File: config.mk
export PLATFORM = asap7
export DESIGN_NAME = alu_req_arbiter
export DESIGN_NICKNAME = d
export VERILOG_FILES = /design/src/rtl/alu_req_arbiter.sv
export SDC_FILE = /design/constraint.sdc
export NUM_CORES = 1
export LEC_CHECK = 0
export BUFFER_PORTS_ARGS = -buffer_cell BUFx2_ASAP7_75t_R
export CAP_MARGIN = 20
export CORE_ASPECT_RATIO = 1.25
export CORE_MARGIN = 1
export CORE_UTILIZATION = 45
export CORNER = BC
export CTS_CLUSTER_DIAMETER = 5
export DETAILED_ROUTE_END_ITERATION = 10
export PLACE_DENSITY_LB_ADDON = 0.15
export SLEW_MARGIN = 20
export SYNTH_ARGS = -nofsm -noshare
export SYNTH_HDL_FRONTEND = slang
export SYNTH_SLANG_ARGS = --single-unit
File: constraint.sdc
# times in ps, capacitances in fF
create_clock -name clk -period 230 [get_ports clk]
set_input_delay 23 -clock clk [delete_from_list [all_inputs] [get_ports clk]]
set_output_delay 23 -clock clk [all_outputs]
set_load 2 [all_outputs]
File: src/rtl/alu_req_arbiter.sv
// Purpose: shares one registered ALU between NUM_REQ requesters; round-robin grant, or strict lowest-index-first when ALU_ARB_FIXED_PRIO_EN is defined.
// Latency: rsp_valid rises ALU_LATENCY+1 edges after the accept edge; one op in flight, best-case issue interval ALU_LATENCY+3 cycles.
// Backpressure: the response is held until rsp_ready; no request is accepted while an op or its response is outstanding.
module alu_req_arbiter #(
  parameter int DATA_WIDTH  = 8,
  parameter int NUM_REQ     = 4,
  parameter int ALU_LATENCY = 1,
  localparam int ID_W       = $clog2(NUM_REQ)
) (
  input  logic                         clk,
  input  logic                         reset_n,
  input  logic [NUM_REQ-1:0]           req_valid,
  output logic [NUM_REQ-1:0]           req_ready,
  input  logic [NUM_REQ*DATA_WIDTH-1:0] req_a,
  input  logic [NUM_REQ*DATA_WIDTH-1:0] req_b,
  input  logic [NUM_REQ*4-1:0]         req_mode,
  output logic [DATA_WIDTH-1:0]        alu_a,
  output logic [DATA_WIDTH-1:0]        alu_b,
  output logic [3:0]                   alu_mode,
  input  logic [DATA_WIDTH-1:0]        alu_result,
  input  logic                         alu_cout,
  output logic                         rsp_valid,
  input  logic                         rsp_ready,
  output logic [ID_W-1:0]              rsp_id,
  output logic [DATA_WIDTH-1:0]        rsp_data,
  output logic                         rsp_cout
);

  typedef enum logic [1:0] {IDLE = 2'd0, WAIT = 2'd1, RESP = 2'd2} state_t;

  state_t                  state;
  logic [ID_W-1:0]         last_grant;
  logic [2:0]              cnt;
  logic                    win_vld;
  logic [ID_W-1:0]         win_idx;
  logic                    accept;
  logic [DATA_WIDTH-1:0]   win_a;
  logic [DATA_WIDTH-1:0]   win_b;
  logic [3:0]              win_mode;

`ifdef ALU_ARB_FIXED_PRIO_EN
  // Winner is the lowest-index valid requester; last_grant plays no part
  always_comb begin
    win_vld = 1'b0;
    win_idx = '0;
    for (int i = NUM_REQ - 1; i >= 0; i--) begin
      if (req_valid[i]) begin
        win_vld = 1'b1;
        win_idx = ID_W'(i);
      end
    end
  end
`else
  int scan_idx;

  // Winner is the first valid requester scanning upward from last_grant+1, wrapping
  always_comb begin
    win_vld  = 1'b0;
    win_idx  = '0;
    scan_idx = 0;
    for (int k = 1; k <= NUM_REQ; k++) begin
      scan_idx = (int'(last_grant) + k) % NUM_REQ;
      if (!win_vld && req_valid[ID_W'(scan_idx)]) begin
        win_vld = 1'b1;
        win_idx = ID_W'(scan_idx);
      end
    end
  end
`endif

  // Pull the winner's operands out of the packed request buses
  always_comb begin
    win_a    = '0;
    win_b    = '0;
    win_mode = '0;
    for (int i = 0; i < NUM_REQ; i++) begin
      if (win_idx == ID_W'(i)) begin
        win_a    = req_a[i*DATA_WIDTH +: DATA_WIDTH];
        win_b    = req_b[i*DATA_WIDTH +: DATA_WIDTH];
        win_mode = req_mode[i*4 +: 4];
      end
    end
  end

  // One-hot ready to the winner, only while idle and out of reset
  always_comb begin
    accept    = reset_n && (state == IDLE) && win_vld;
    req_ready = '0;
    if (accept) req_ready[win_idx] = 1'b1;
  end

  // Issue / wait-for-ALU / hold-response sequencer
  always_ff @(posedge clk or negedge reset_n) begin
    if (!reset_n) begin
      state      <= IDLE;
      last_grant <= ID_W'(NUM_REQ - 1);
      cnt        <= '0;
      alu_a      <= '0;
      alu_b      <= '0;
      alu_mode   <= '0;
      rsp_valid  <= 1'b0;
      rsp_id     <= '0;
      rsp_data   <= '0;
      rsp_cout   <= 1'b0;
    end else begin
      case (state)
        IDLE: begin
          if (win_vld) begin
            alu_a      <= win_a;
            alu_b      <= win_b;
            alu_mode   <= win_mode;
            rsp_id     <= win_idx;
            last_grant <= win_idx;
            cnt        <= 3'(ALU_LATENCY);
            state      <= WAIT;
          end
        end
        WAIT: begin
          if (cnt == 3'd0) begin
            rsp_data  <= alu_result;
            rsp_cout  <= alu_cout;
            rsp_valid <= 1'b1;
            state     <= RESP;
          end else begin
            cnt <= cnt - 3'd1;
          end
        end
        RESP: begin
          if (rsp_ready) begin
            rsp_valid <= 1'b0;
            state     <= IDLE;
          end
        end
        default: state <= IDLE;
      endcase
    end
  end

endmodule

-- Word-level counts from Yosys, hierarchy flattened
Index checks and enable logic that the tools add are counted.
- add/subtract/negate cells: 5
- equality and inequality tests: 9
- reduce and logical (&&, ||, !) cells: 19
- mux-type cells: 45
- magnitude comparators: 6
- operators by type and width (operator ; count):
    2-to-1 mux 8 bit ; 8
    2-to-1 mux 4 bit ; 5
    less-than comparator 2 x 4 -> 1 bit, second input constant ; 4
    2-to-1 mux 1 bit ; 15
    2-to-1 mux 2 bit ; 7
    AND reduction 3 bit ; 3
    binary-select mux 1 bit (select 2 bit) ; 4
    inequality test 2 bit, second input constant ; 4
    equality test 2 bit, second input constant ; 3
    logical AND 1 bit ; 6
    2-to-1 mux 3 bit ; 2
    case mux 2 bit (3 select lines) ; 1
    case mux 3 bit (2 select lines) ; 1
    adder 2 x 1 -> 2 bit, second input constant ; 2
    adder 2 bit, second input constant ; 2
    equality test 2 x 1 -> 1 bit, second input constant ; 2
    zero test 2 bit ; 2
    AND reduction 2 bit ; 2
    nonzero test 2 bit ; 2
    zero test 1 bit ; 3
    zero test 3 bit ; 1
    less-than comparator 2 x 3 -> 1 bit, second input constant ; 1
    subtractor 3 x 1 -> 3 bit, second input constant ; 1
    demux 1 bit (select 2 bit) ; 1
    2 further kinds ; 2
- output and inout bits: 36
- bits of input ports: 96
- flip-flop bits (word level): 39
- word-level logic and storage cells: 94

-- Longest topological paths before layout
Gate-level depths: netlist of the first run.
- depth in word-level cells: 19
- gate-level depth with buffers: 8
- gate-level depth less buffers: 5

-- Worst setup path after synthesis of the first run
No wires, ideal clock.
- kind: reg-to-reg
- from: register last_grant[0]
- to: register alu_b[2]
- arrival time: 189.1 ps
- buffers on the path: 3
- library setup time: 14.7 ps
- period minus slack after synthesis: 203.8 ps
- cell stages (with the launch flop): 9
- path slack: 26.2 ps
- cells stage by stage: DFFASRHQNx1 -> BUFx6f -> AND2x4 -> OA31x2 -> AND3x1 -> BUFx6f -> BUFx6f -> AND3x1 -> OA31x2
- longest elaborated chain between the ends: 19
- RTL lines (what ; RTL line ; source):
    from (decl) ; 32 ; logic [ID_W-1:0] last_grant;
    from (signal assigned) ; 96 ; last_grant <= ID_W'(NUM_REQ - 1);
    from (signal assigned) ; 113 ; last_grant <= win_idx;
    adder 2 x 1 -> 2 bit ; 62 ; scan_idx = (int'(last_grant) + k) % NUM_REQ;
    binary-select mux 1 bit (select 2 bit) ; 63 ; if (!win_vld && req_valid[ID_W'(scan_idx)]) begin
    2-to-1 mux 1 bit (not written as such) (2 in a row) ; 63 ;
    2-to-1 mux 1 bit ; 63 ;
    zero test 1 bit ; 63 ;
    logical AND 1 bit ; 63 ;
    2-to-1 mux 1 bit ; 63 ;
    zero test 1 bit ; 63 ;
    logical AND 1 bit ; 63 ;
    2-to-1 mux 1 bit ; 63 ;
    zero test 1 bit ; 63 ;
    logical AND 1 bit ; 63 ;
    2-to-1 mux 2 bit ; 63 ;
    zero test 2 bit ; 77 ; if (win_idx == ID_W'(i)) begin
    2-to-1 mux 8 bit (4 in a row) ; 77 ;
    to (signal assigned) ; 110 ; alu_b <= win_b;
    to (decl) ; 18 ; output logic [DATA_WIDTH-1:0] alu_b,
Parallel ways exist; a longest one is shown, timed or not. The select of a mux whose other input is x is not followed.
A chain may end at the register's enable or synchronous reset.

-- Worst setup path in the final report of the first run
- from: register last_grant[1]
- to: output port req_ready[3]
- longest elaborated chain between the ends: 19
- RTL lines (what ; RTL line ; source):
    adder 2 x 1 -> 2 bit ; 62 ;
    binary-select mux 1 bit (select 2 bit) ; 63 ;
    2-to-1 mux 1 bit (not written as such) (2 in a row) ; 63 ;
    2-to-1 mux 1 bit ; 63 ;
    zero test 1 bit ; 63 ;
    logical AND 1 bit ; 63 ;
    2-to-1 mux 1 bit ; 63 ;
    zero test 1 bit ; 63 ;
    [2 not listed] ; -- ;
    zero test 1 bit ; 63 ;
    logical AND 1 bit ; 63 ;
    2-to-1 mux 2 bit ; 63 ;
    less-than comparator 2 x 3 -> 1 bit (not written as such) / greater-or-equal comparator 2 x 1 -> 1 bit (equally long branches) ; 89 ; if (accept) req_ready[win_idx] = 1'b1;
    logical AND 1 bit (not written as such) ; 89 ;
    2-to-1 mux 1 bit (not written as such) ; 89 ;
    demux 1 bit (select 2 bit) ; 89 ;
    2-to-1 mux 4 bit (*) ; 89 ;
    to (decl) ; 13 ; output logic [NUM_REQ-1:0] req_ready,
Every way passes the cells marked *; elsewhere a longest branch is shown, timed or not. The select of a mux whose other input is x is not followed.

==> summary.md, run 1 <==
| Metric | Value |
|---|---|
| Fin crit period | `229 ps` |
| First-pass GRT wire length | `1580 um` |
| GR Overflow Total | `0` |
| Die Wd | `10.5 um` |
| Die height | `12.6 um` |
| H-tree depth | `2` |
| Worst R2R Start | `last_grant[1]` |
| Setup ws final | `0.624 ps` |
| Area growth syn-to-layout | `41.0%` |
| Worst path cell trace | `BUFx6f -> OR2x4 -> OR2x6 -> AND3x4 -> AND4x1 -> BUFx3` |
| Dpl cell area | `52.8 sq um` |
| Largest family of logic cells by synthesized area | `compound AO/OA/AOI/OAI gates` |
| Crit path largest cell delay | `49 ps` |
| DR pass1 iterations | `4` |
| Pin count of the biggest net entering global routing | `25` |
| Routed WL per cell | `1.82 um` |
| # clock sinks | `39` |
| DIE AREA | `131 sq um` |
| RSZ-0062 raised after global routing | `true` |
| Worst-Skew Late Latency | `40 ps` |
| Final Util | `0.656` |
| CP max stage cell | `DFFASRHQNx1` |
| Hold Crit Start | `req_b[28]` |
| Reg area | `14.8 sq um` |
| Reg2Reg Depth | `9` |
| Period utilization | `0.997` |
| HPWL Detailed | `799 um` |
| Unique masters post-synth | `32` |
| R2R Setup Slk | `4 ps` |
| Synth area leader | `DFFASRHQNx1` |
| Setup violators final | `0` |
| VDD IR-drop max | `8480 uV` |
| Tot GR Track Use | `0.0940` |
| Hold path cells | `3` |
| Initial Util | `0.465` |
| Critical path's top delay family | `simple AND/OR/NAND/NOR gates` |
| Actual slew at the worst max-slew pin | `75.2 ps` |
| Setup WS pre-CTS | `5.23 ps` |
| Share of post-route cells with drive strength above 1 | `0.478` |
| Hold Crit Class | `in -> reg` |
| Diodes inserted | `0` |
| CTS tree | `built` |
| PortBufs | `131` |
| Top post-synthesis cells by area | `DFFASRHQNx1 (37%), OA31x2 (11%), AND3x1 (11%)` |
| Critical Path RT | `207 ps` |
| Routability Congestion | `0.533` |
| Cells after Synth | `289` |
| Fmax | `4360 MHz` |
| Critical path peak fanout | `7` |
| Via count | `3631` |
| Mapped Area | `40.2 sq um` |
| Max cap viols | `0` |
| CTS Buffer Depth | `2` |
| Status | `complete, no violations` |
| Critical path buffer and inverter count | `2` |
| Worst hold margin | `3.34 ps` |
| XOR/XNOR Fraction of Synth Area | `0` |
| Synth top area share | `0.368` |
| Lkg Pwr | `27.8 nW` |
| Clock Skew | `3.63 ps` |
| Synthesized flop and latch total | `39` |
| Avg Cell Area, Syn | `0.139 sq um` |
| Critical path arrival | `206 ps` |
| Multi-input gate area | `21.4 sq um` |
| Most used DFF post-synth | `DFFASRHQNx1` |
| Simple-gate share of the synthesized area | `0.241` |
| Critical path class | `reg -> out` |
| Num CTS Buffers | `5` |
| Startpoint Class | `flop` |
| PwrDens | `33900 nW/um^2` |
| Endpoint, Worst Hold | `alu_b[4]` |
| I/O pins | `132` |
| Final Max Slew Viols | `0` |
| Ys async rst share | `1.00` |
| NumNets Final | `589` |
| Placeable Area | `86.4 sq um` |
| Antenna-violating nets left | `0` |
| Top post-synthesis cells by count | `AND3x1 (50), INVx1 (44), DFFASRHQNx1 (39), NAND2x1 (24), OA31x2 (21)` |
| Clock transition at path regs | `32 ps` |
| Vias per cell | `6.37` |
| Placement Rows | `38` |
| Sequential fraction of the synthesis area | `0.368` |
| Post-Route WL | `1040 um` |
| Top-count cell post-synth | `AND3x1` |
| Yosys warns | `1` |
| Final hold vios | `0` |
| DRC Markers | `0` |
| Initial DRC Count | `94` |
| Post-route cell area | `56.7 sq um` |
| Adder-cell share of the synthesized area | `0` |
| Fill count | `490` |
| Clock Root Buffer | `BUFx2` |
| Endpoint class of the critical path | `output port` |
| Reg-to-reg endpoint | `alu_a[4]` |
| Compound-Gate Fraction of Synth Area | `0.285` |
| Slew HR | `0.765` |
| Setup TNS | `0 ps` |
| Vias in the first global route | `3366` |
==> state kept, by name (all words and copies together) (netlist names) <==
signal	flops
alu_a	8
alu_b	8
rsp_data	8
alu_mode	4
cnt	3
last_grant	2
rsp_id	2
state	2
rsp_cout	1
rsp_valid	1
==> final cells by class <==
class,count,area share
clock buffers,6,0.00951
clock inverters,2,0.00334
inverters,44,0.0342
multi-input cells,183,0.377
flip-flops and latches,39,0.261
well taps,76,0.0391
tie cells,39,0.0301
repair buffers,181,0.246
==> cell families after synthesis <==
kind of cell / count (synthesis)
flip-flops: 39
other: 1
AND/OR/NAND/NOR: 105
buffers and inverters: 66
AO/OA/AOI/OAI: 78
==> stage by stage <==
step,total power [W],instances
CTS,0.00188,550
global route,0.00200,570
finish,0.00192,570
floorplan,0.00148,327
global placement,0.00169,526
detailed placement,0.00170,526
==> layer usage <==
metal / up-vias / wire length (um) / part of all wire / GRT usage
M1: 1381 / - / - / -
M2: 1877 / 335 / 0.32 / 0.188
M3: 285 / 486 / 0.47 / 0.184
M4: 88 / 127 / 0.12 / 0.0348
M5: 0 / 90 / 0.087 / 0.0565
M6: 0 / 0 / 0 / 0
M7: - / 0 / 0 / 0
==> worst register-to-register path, delay by kind of cell, from the launching register on <==
kind            cells  stage delay (ps)
compound gates      3               67
simple gates        2               31
buf+inv             4               66
flops               1               50
==> power by group <==
group          total, W  internal (W)  switching, W
logic           0.00123      0.000640      0.000587
registers      0.000546      0.000443      0.000103
clock network  0.000150     0.0000558     0.0000939
total           0.00192       0.00114      0.000784
==> repair_timing <==
item | in CTS | in global routing
hold endpoints to repair | 23 | 11
setup endpoints to repair | 12 | 1
gates resized for setup | 2 | 5
hold buffers | 11 | 11
setup buffers | 5 | 9
pin swaps | 3 | 1
==> how the worst max path moves through the flow <==
stage,slack (ps),end,cells after the start,from
floorplan,26,alu_b[2],8,last_grant[0]
global placement,10,alu_a[7],6,last_grant[1]
detailed placement,5,alu_b[0],6,last_grant[1]
CTS,-14,req_ready[3],6,last_grant[1]
global route,-7,req_ready[3],6,last_grant[1]
finish,0.6,req_ready[3],6,last_grant[1]
==> cells in the final DEF, fill, tap and decap left out, types with 2 or more instances in the layout <==
cell	Yosys	final
AND3x1	50	49
OA31x2	21	21
AOI21x1	5	5
TIEHIx1	1	39
BUFx3	1	23
OR2x4	2	2
OA21x2	5	5
NAND2x1	24	24
AND2x2	6	6
OAI21x1	3	3
BUFx6f	8	5
OR3x1	3	3
AO221x1	20	20
DFFASRHQNx1	39	39
NOR2x1	11	11
AO21x1	16	16
INVx1	44	43
BUFx2	11	157
AND4x2	4	4
Power figures use the tool's default switching activity.
==> run 2, diff against run 1 <==
CORE_MARGIN = 0.75   (was 1)
CTS_BUF_LIST = BUFx2_ASAP7_75t_R   (was unset)
==> run 2 against run 1 <==
  * The run now ends with negative setup slack unresolved
  * Clock power is 11% lower
  * Combinational power hardly changed
  * Flip-flop and latch count stayed put
  * Final area is 0.39% lower
  * Clock skew is 0.26 ps higher
  * Global-route usage is 1.1 points higher
  * Via count is 1.3% lower
  * Non-clock buffer count is 6 lower
  * Register-to-register slack worse by 10 ps
  * Worst hold slack worse by 0.87 ps
  * Clock-buffer cell count is 1 lower
  * Critical path type unchanged
  * Largest cell class unchanged
==> summary.md, run 2 (synthesis results as in run 1) <==
| Metric | Value |
|---|---|
| Status | `finished with violations` |
| Failing checks | `negative setup slack` |
| Fmax | `4150 MHz` |
| Placed cell count | `523` |
| Clock Skew | `3.89 ps` |
| Num CTS Buffers | `5` |
| DR pass1 iterations | `4` |
| GR Overflow Total | `0` |
| DIE AREA | `120 sq um` |
| Die height | `12.1 um` |
| Vias in the first global route | `3457` |
| Post-Route WL | `1030 um` |
| Routability Congestion | `0.574` |
| CP max stage cell | `DFFASRHQNx1` |
| Critical path peak fanout | `6` |
| CTS tree | `built` |
| Setup ws final | `-10.8 ps` |
| Via count | `3585` |
| Commonest non-fill, non-tap cell in the layout | `BUFx2` |
| Die Wd | `9.96 um` |
| Tot GR Track Use | `0.105` |
| Initial DRC Count | `126` |
| Vias per cell | `6.36` |
| Setup violators final | `20` |
| Placement Rows | `38` |
| Final Max Slew Viols | `0` |
| Fin crit period | `241 ps` |
| Clock transition at path regs | `31 ps` |
| Startpoint Class | `flop` |
| Seq pwr share | `0.284` |
| Commonest cells after routing, fill and taps aside | `BUFx2 (147), AND3x1 (49), INVx1 (44), DFFASRHQNx1 (39), TIEHIx1 (39)` |
| Clock power frac | `0.069` |
| Largest regs | `alu_a (8), alu_b (8), rsp_data (8)` |
| Final hold vios | `0` |
| Worst path cell trace | `OR2x6 -> OR2x2 -> AND3x4 -> BUFx6f -> AND4x1 -> BUFx3` |
| Fill count | `499` |
| Final Util | `0.654` |
| HPWL Detailed | `760 um` |
| Multi-input gate area | `21.4 sq um` |
| Placeable Area | `86.4 sq um` |
| First-pass GRT wire length | `1610 um` |
| Crit path largest cell delay | `59 ps` |
| Share of post-route cells with drive strength above 1 | `0.469` |
| Setup WS pre-CTS | `10.7 ps` |
| Post-route cell area | `56.5 sq um` |
| Reg area | `14.8 sq um` |
| Lkg Pwr | `27.8 nW` |
| Critical path class | `reg -> out` |
| DRC Markers | `0` |
| PwrDens | `34200 nW/um^2` |
| Worst hold margin | `2.47 ps` |
| NumNets Final | `583` |
| Initial Util | `0.465` |
| Top sig layer | `M5` |
| Clock Root Buffer | `BUFx2` |
| Final Non-Filler Cells | `564` |
| Critical path buffer and inverter count | `2` |
| Max cap viols | `0` |
| Dpl cell area | `52.5 sq um` |
| VDD IR-drop max | `7650 uV` |
| PortBufs | `131` |
| Area growth syn-to-layout | `40.5%` |
| WL M3 | `505 um` |
| Worst-Skew Late Latency | `41 ps` |
| WL M4 | `109 um` |
| M2 wire length | `334 um` |
| H-tree depth | `2` |
| Critical Path RT | `207 ps` |
| Hold Crit Class | `in -> reg` |
| # clock sinks | `39` |
| RSZ-0062 raised after global routing | `true` |
| Switch Pwr | `0.000791 W` |
| Period utilization | `1.05` |
| CTS Buffer Depth | `2` |
| Internal power | `0.00114 W` |
| Antenna-violating nets left | `0` |
| Critical path arrival | `218 ps` |
| Comb pwr share | `0.647` |
| Net Sw Frac | `0.409` |
| Slew HR | `0.769` |
| Routed WL per cell | `1.82 um` |
| I/O pins | `132` |
| Diodes inserted | `0` |
| Pin count of the biggest net entering global routing | `25` |
| Critical path's top delay family | `simple AND/OR/NAND/NOR gates` |
| Actual slew at the worst max-slew pin | `73.9 ps` |
| Endpoint class of the critical path | `output port` |
-- run 2: timing repair --
item	CTS	global route
resized for setup	4	12
setup buffers	8	10
endpoints found under the hold margin	27	1
cloned	1	1
hold buffers	12	1
pin swaps	2	33
setup endpoints to repair	3	16
-- run 2: area by class of cell --
cell class,instances,share of cell area
tie cells,39,0.0302
multi-input cells,183,0.378
well taps,76,0.0392
inverters,44,0.0341
flip-flops and latches,39,0.262
clock buffers,5,0.00645
repair buffers,175,0.246
clock inverters,3,0.00439
-- run 2: routing by layer --
metal | global-route usage | vias up
M1 | - | 1369
M2 | 0.214 | 1860
M3 | 0.218 | 274
M4 | 0.0252 | 82
M5 | 0.0543 | 0
M6 | 0 | 0
M7 | 0 | -
-- run 2: power by group through the flow --
stage                     clock, W  combinational [W]  sequential [W]
final                     0.000133            0.00125        0.000549
after global routing      0.000143            0.00130        0.000558
after CTS                 0.000137            0.00119        0.000548
after detailed placement         0            0.00113        0.000563
after global placement           0            0.00112        0.000561
after floorplan                  0           0.000947        0.000536
-- run 2: path summary, 6_finish.rpt --
kind / start / to / slack (ps) / depth (start not counted)
max in group asynchronous: reset_n / alu_a[4] / 163 / 4
hold / removal: alu_result[7] / rsp_data[7] / 2 / 3
min in group asynchronous: reset_n / alu_a[1] / 9 / 3
setup / recovery: last_grant[1] / req_ready[3] / -11 / 6
setup reg to reg: last_grant[1] / alu_mode[1] / -6 / 9
hold reg to reg: rsp_id[1] / rsp_id[1] / 39 / 1
-- run 2: tightest hold or removal path: stages --
cell and delay, ps:
BUFx2 10, BUFx2 12, AO21x1 14
-- run 2: through the flow --
step | total power, W | TNS, ps
after detailed placement | 0.00169 | 0
after floorplan | 0.00148 | 0
after CTS | 0.00187 | -12.4
after global routing | 0.00200 | -184
final | 0.00193 | -75.3
after global placement | 0.00168 | 0
==> run 3, diff against run 2 <==
HOLD_SLACK_MARGIN = 5.0   (was unset)
==> run 3 against run 2 <==
  * The flow still finishes with violations (negative setup slack)
  * Register-to-register slack got worse by 2 ps
  * Final cell count is 9.4% higher
  * Non-clock buffer count grew 53
  * Combinational power grew 5%
  * Wire length increased by 6.2%
  * Power is 3.2% higher
  * Clock skew grew 0.067 ps
  * Global-route usage grew 0.49 points
  * Maximum frequency shrank 0.42%
  * First-iteration DRC count is 10% higher
  * Critical path type unchanged
  * Critical endpoint unchanged
==> summary.md, run 3 (synthesis results as in run 1) <==
| Metric | Value |
|---|---|
| Status | `finished with violations` |
| Failing checks | `negative setup slack` |
| Lkg Pwr | `30.1 nW` |
| NumNets Final | `636` |
| Die height | `12.1 um` |
| Initial Util | `0.465` |
| GR Overflow Total | `0` |
| Actual slew at the worst max-slew pin | `72.5 ps` |
| Routed WL per cell | `1.77 um` |
| CTS Buffer Depth | `2` |
| Commonest non-fill, non-tap cell in the layout | `BUFx2` |
| Num CTS Buffers | `5` |
| DIE AREA | `120 sq um` |
| Setup TNS | `-105 ps` |
| Critical path peak fanout | `6` |
| I/O pins | `132` |
| Power Total | `0.00200 W` |
| Crit path largest cell delay | `59 ps` |
| Antenna-violating nets left | `0` |
| Critical path arrival | `219 ps` |
| Clock Root Buffer | `BUFx2` |
| Worst path cell trace | `OR2x6 -> OR2x2 -> AND3x4 -> BUFx6f -> AND4x1 -> BUFx3` |
| Worst hold margin | `9.46 ps` |
| CTS tree | `built` |
| HPWL Detailed | `760 um` |
| Critical path class | `reg -> out` |
| Commonest cells after routing, fill and taps aside | `BUFx2 (198), AND3x1 (49), INVx1 (44), DFFASRHQNx1 (39), TIEHIx1 (39)` |
| Placeable Area | `86.4 sq um` |
| VDD IR-drop max | `7720 uV` |
| Largest regs | `alu_a (8), alu_b (8), rsp_data (8)` |
| Fmax | `4140 MHz` |
| Final Max Slew Viols | `0` |
| Worst-Skew Late Latency | `41 ps` |
| Endpoint class of the critical path | `output port` |
| Fin crit period | `242 ps` |
| Startpoint Class | `flop` |
| Placed cell count | `523` |
| Vias per cell | `6.13` |
| Critical path's top delay family | `simple AND/OR/NAND/NOR gates` |
| Placement Rows | `38` |
| # clock sinks | `39` |
| Setup WS pre-CTS | `10.7 ps` |
| Area growth syn-to-layout | `50.1%` |
| Share of post-route cells with drive strength above 1 | `0.521` |
| Setup violators final | `19` |
| Pin count of the biggest net entering global routing | `25` |
| Diodes inserted | `0` |
| Tot GR Track Use | `0.110` |
| Setup ws final | `-11.8 ps` |
| Clock Skew | `3.96 ps` |
| First-pass GRT wire length | `1700 um` |
| Die Wd | `9.96 um` |
| CP max stage cell | `DFFASRHQNx1` |
| Slew HR | `0.774` |
| Final Non-Filler Cells | `617` |
| Routability Congestion | `0.574` |
| Final hold vios | `0` |
| PortBufs | `131` |
| Post-Route WL | `1090 um` |
| DR pass1 iterations | `4` |
| PwrDens | `33100 nW/um^2` |
| Max cap viols | `0` |
| Critical path buffer and inverter count | `2` |
| RSZ-0062 raised after global routing | `true` |
| Vias in the first global route | `3761` |
| Initial DRC Count | `139` |
| Period utilization | `1.05` |
| Hold Crit Class | `in -> reg` |
| Critical Path RT | `207 ps` |
| DRC Markers | `0` |
| H-tree depth | `2` |
| Via count | `3784` |
| Clock transition at path regs | `31 ps` |
==> run 3: changes by cell type in the layout (fill, tap and decap cells not counted), sizes merged <==
cell  before  now
BUF      180  233
==> run 3: cell type report <==
cell class	instances	area (sq um)
clock inverters	3	0.248
inverters	44	1.92
flip-flops and latches	39	14.8
well taps	76	2.22
tie cells	39	1.71
repair buffers	228	17.8
clock buffers	5	0.365
multi-input cells	183	21.4
fillers	487	26.1
==> run 3: worst paths after layout <==
kind	from	to	slack, ps	cells after the start
max in group asynchronous	reset_n	alu_mode[0]	166	5
hold reg to reg	rsp_id[1]	rsp_id[1]	39	1
setup reg to reg	last_grant[1]	alu_mode[1]	-8	9
setup / recovery	last_grant[1]	req_ready[3]	-12	6
hold / removal	req_b[5]	alu_b[5]	9	3
min in group asynchronous	reset_n	last_grant[0]	12	4
==> run 3: per-stage QoR <==
| stage | util | cell area (sq um) |
|---|---|---|
| 3_5_place_dp | 0.608 | 52.5 |
| 2_1_floorplan | - | 41.9 |
| 5_1_grt | 0.699 | 60.4 |
| 4_1_cts | 0.679 | 58.7 |
| 6_report | 0.699 | 60.4 |
| 3_3_place_gp | 0.608 | 52.5 |
==> run 3: power by group <==
| group | internal (W) | total, W | switching, W | leakage (nW) |
|---|---|---|---|---|
| clock network | 0.0000379 | 0.000134 | 0.0000959 | 0.397 |
| registers | 0.000443 | 0.000549 | 0.000107 | 4.61 |
| logic | 0.000705 | 0.00131 | 0.000608 | 25.1 |
==> run 3: what timing repair did <==
item,CTS,global route
setup buffers,8,11
gates resized for setup,4,10
cloned,1,3
hold endpoints to repair,48,1
pin swaps,2,34
hold buffers,63,1
setup endpoints to repair,3,22
==> run 3: tightest hold or removal path, stage by stage <==
cell     delay (ps)
BUFx2            10
AO221x1          17
OA31x2           16
==> run 3: routing by layer <==
metal  wire length (um)  track usage  part of all wire
M2                  349        0.215              0.32
M3                  553        0.237              0.51
M4                  112       0.0266              0.10
M5                   77       0.0532             0.071
M6                    0            0                 0
M7                    0            0                 0
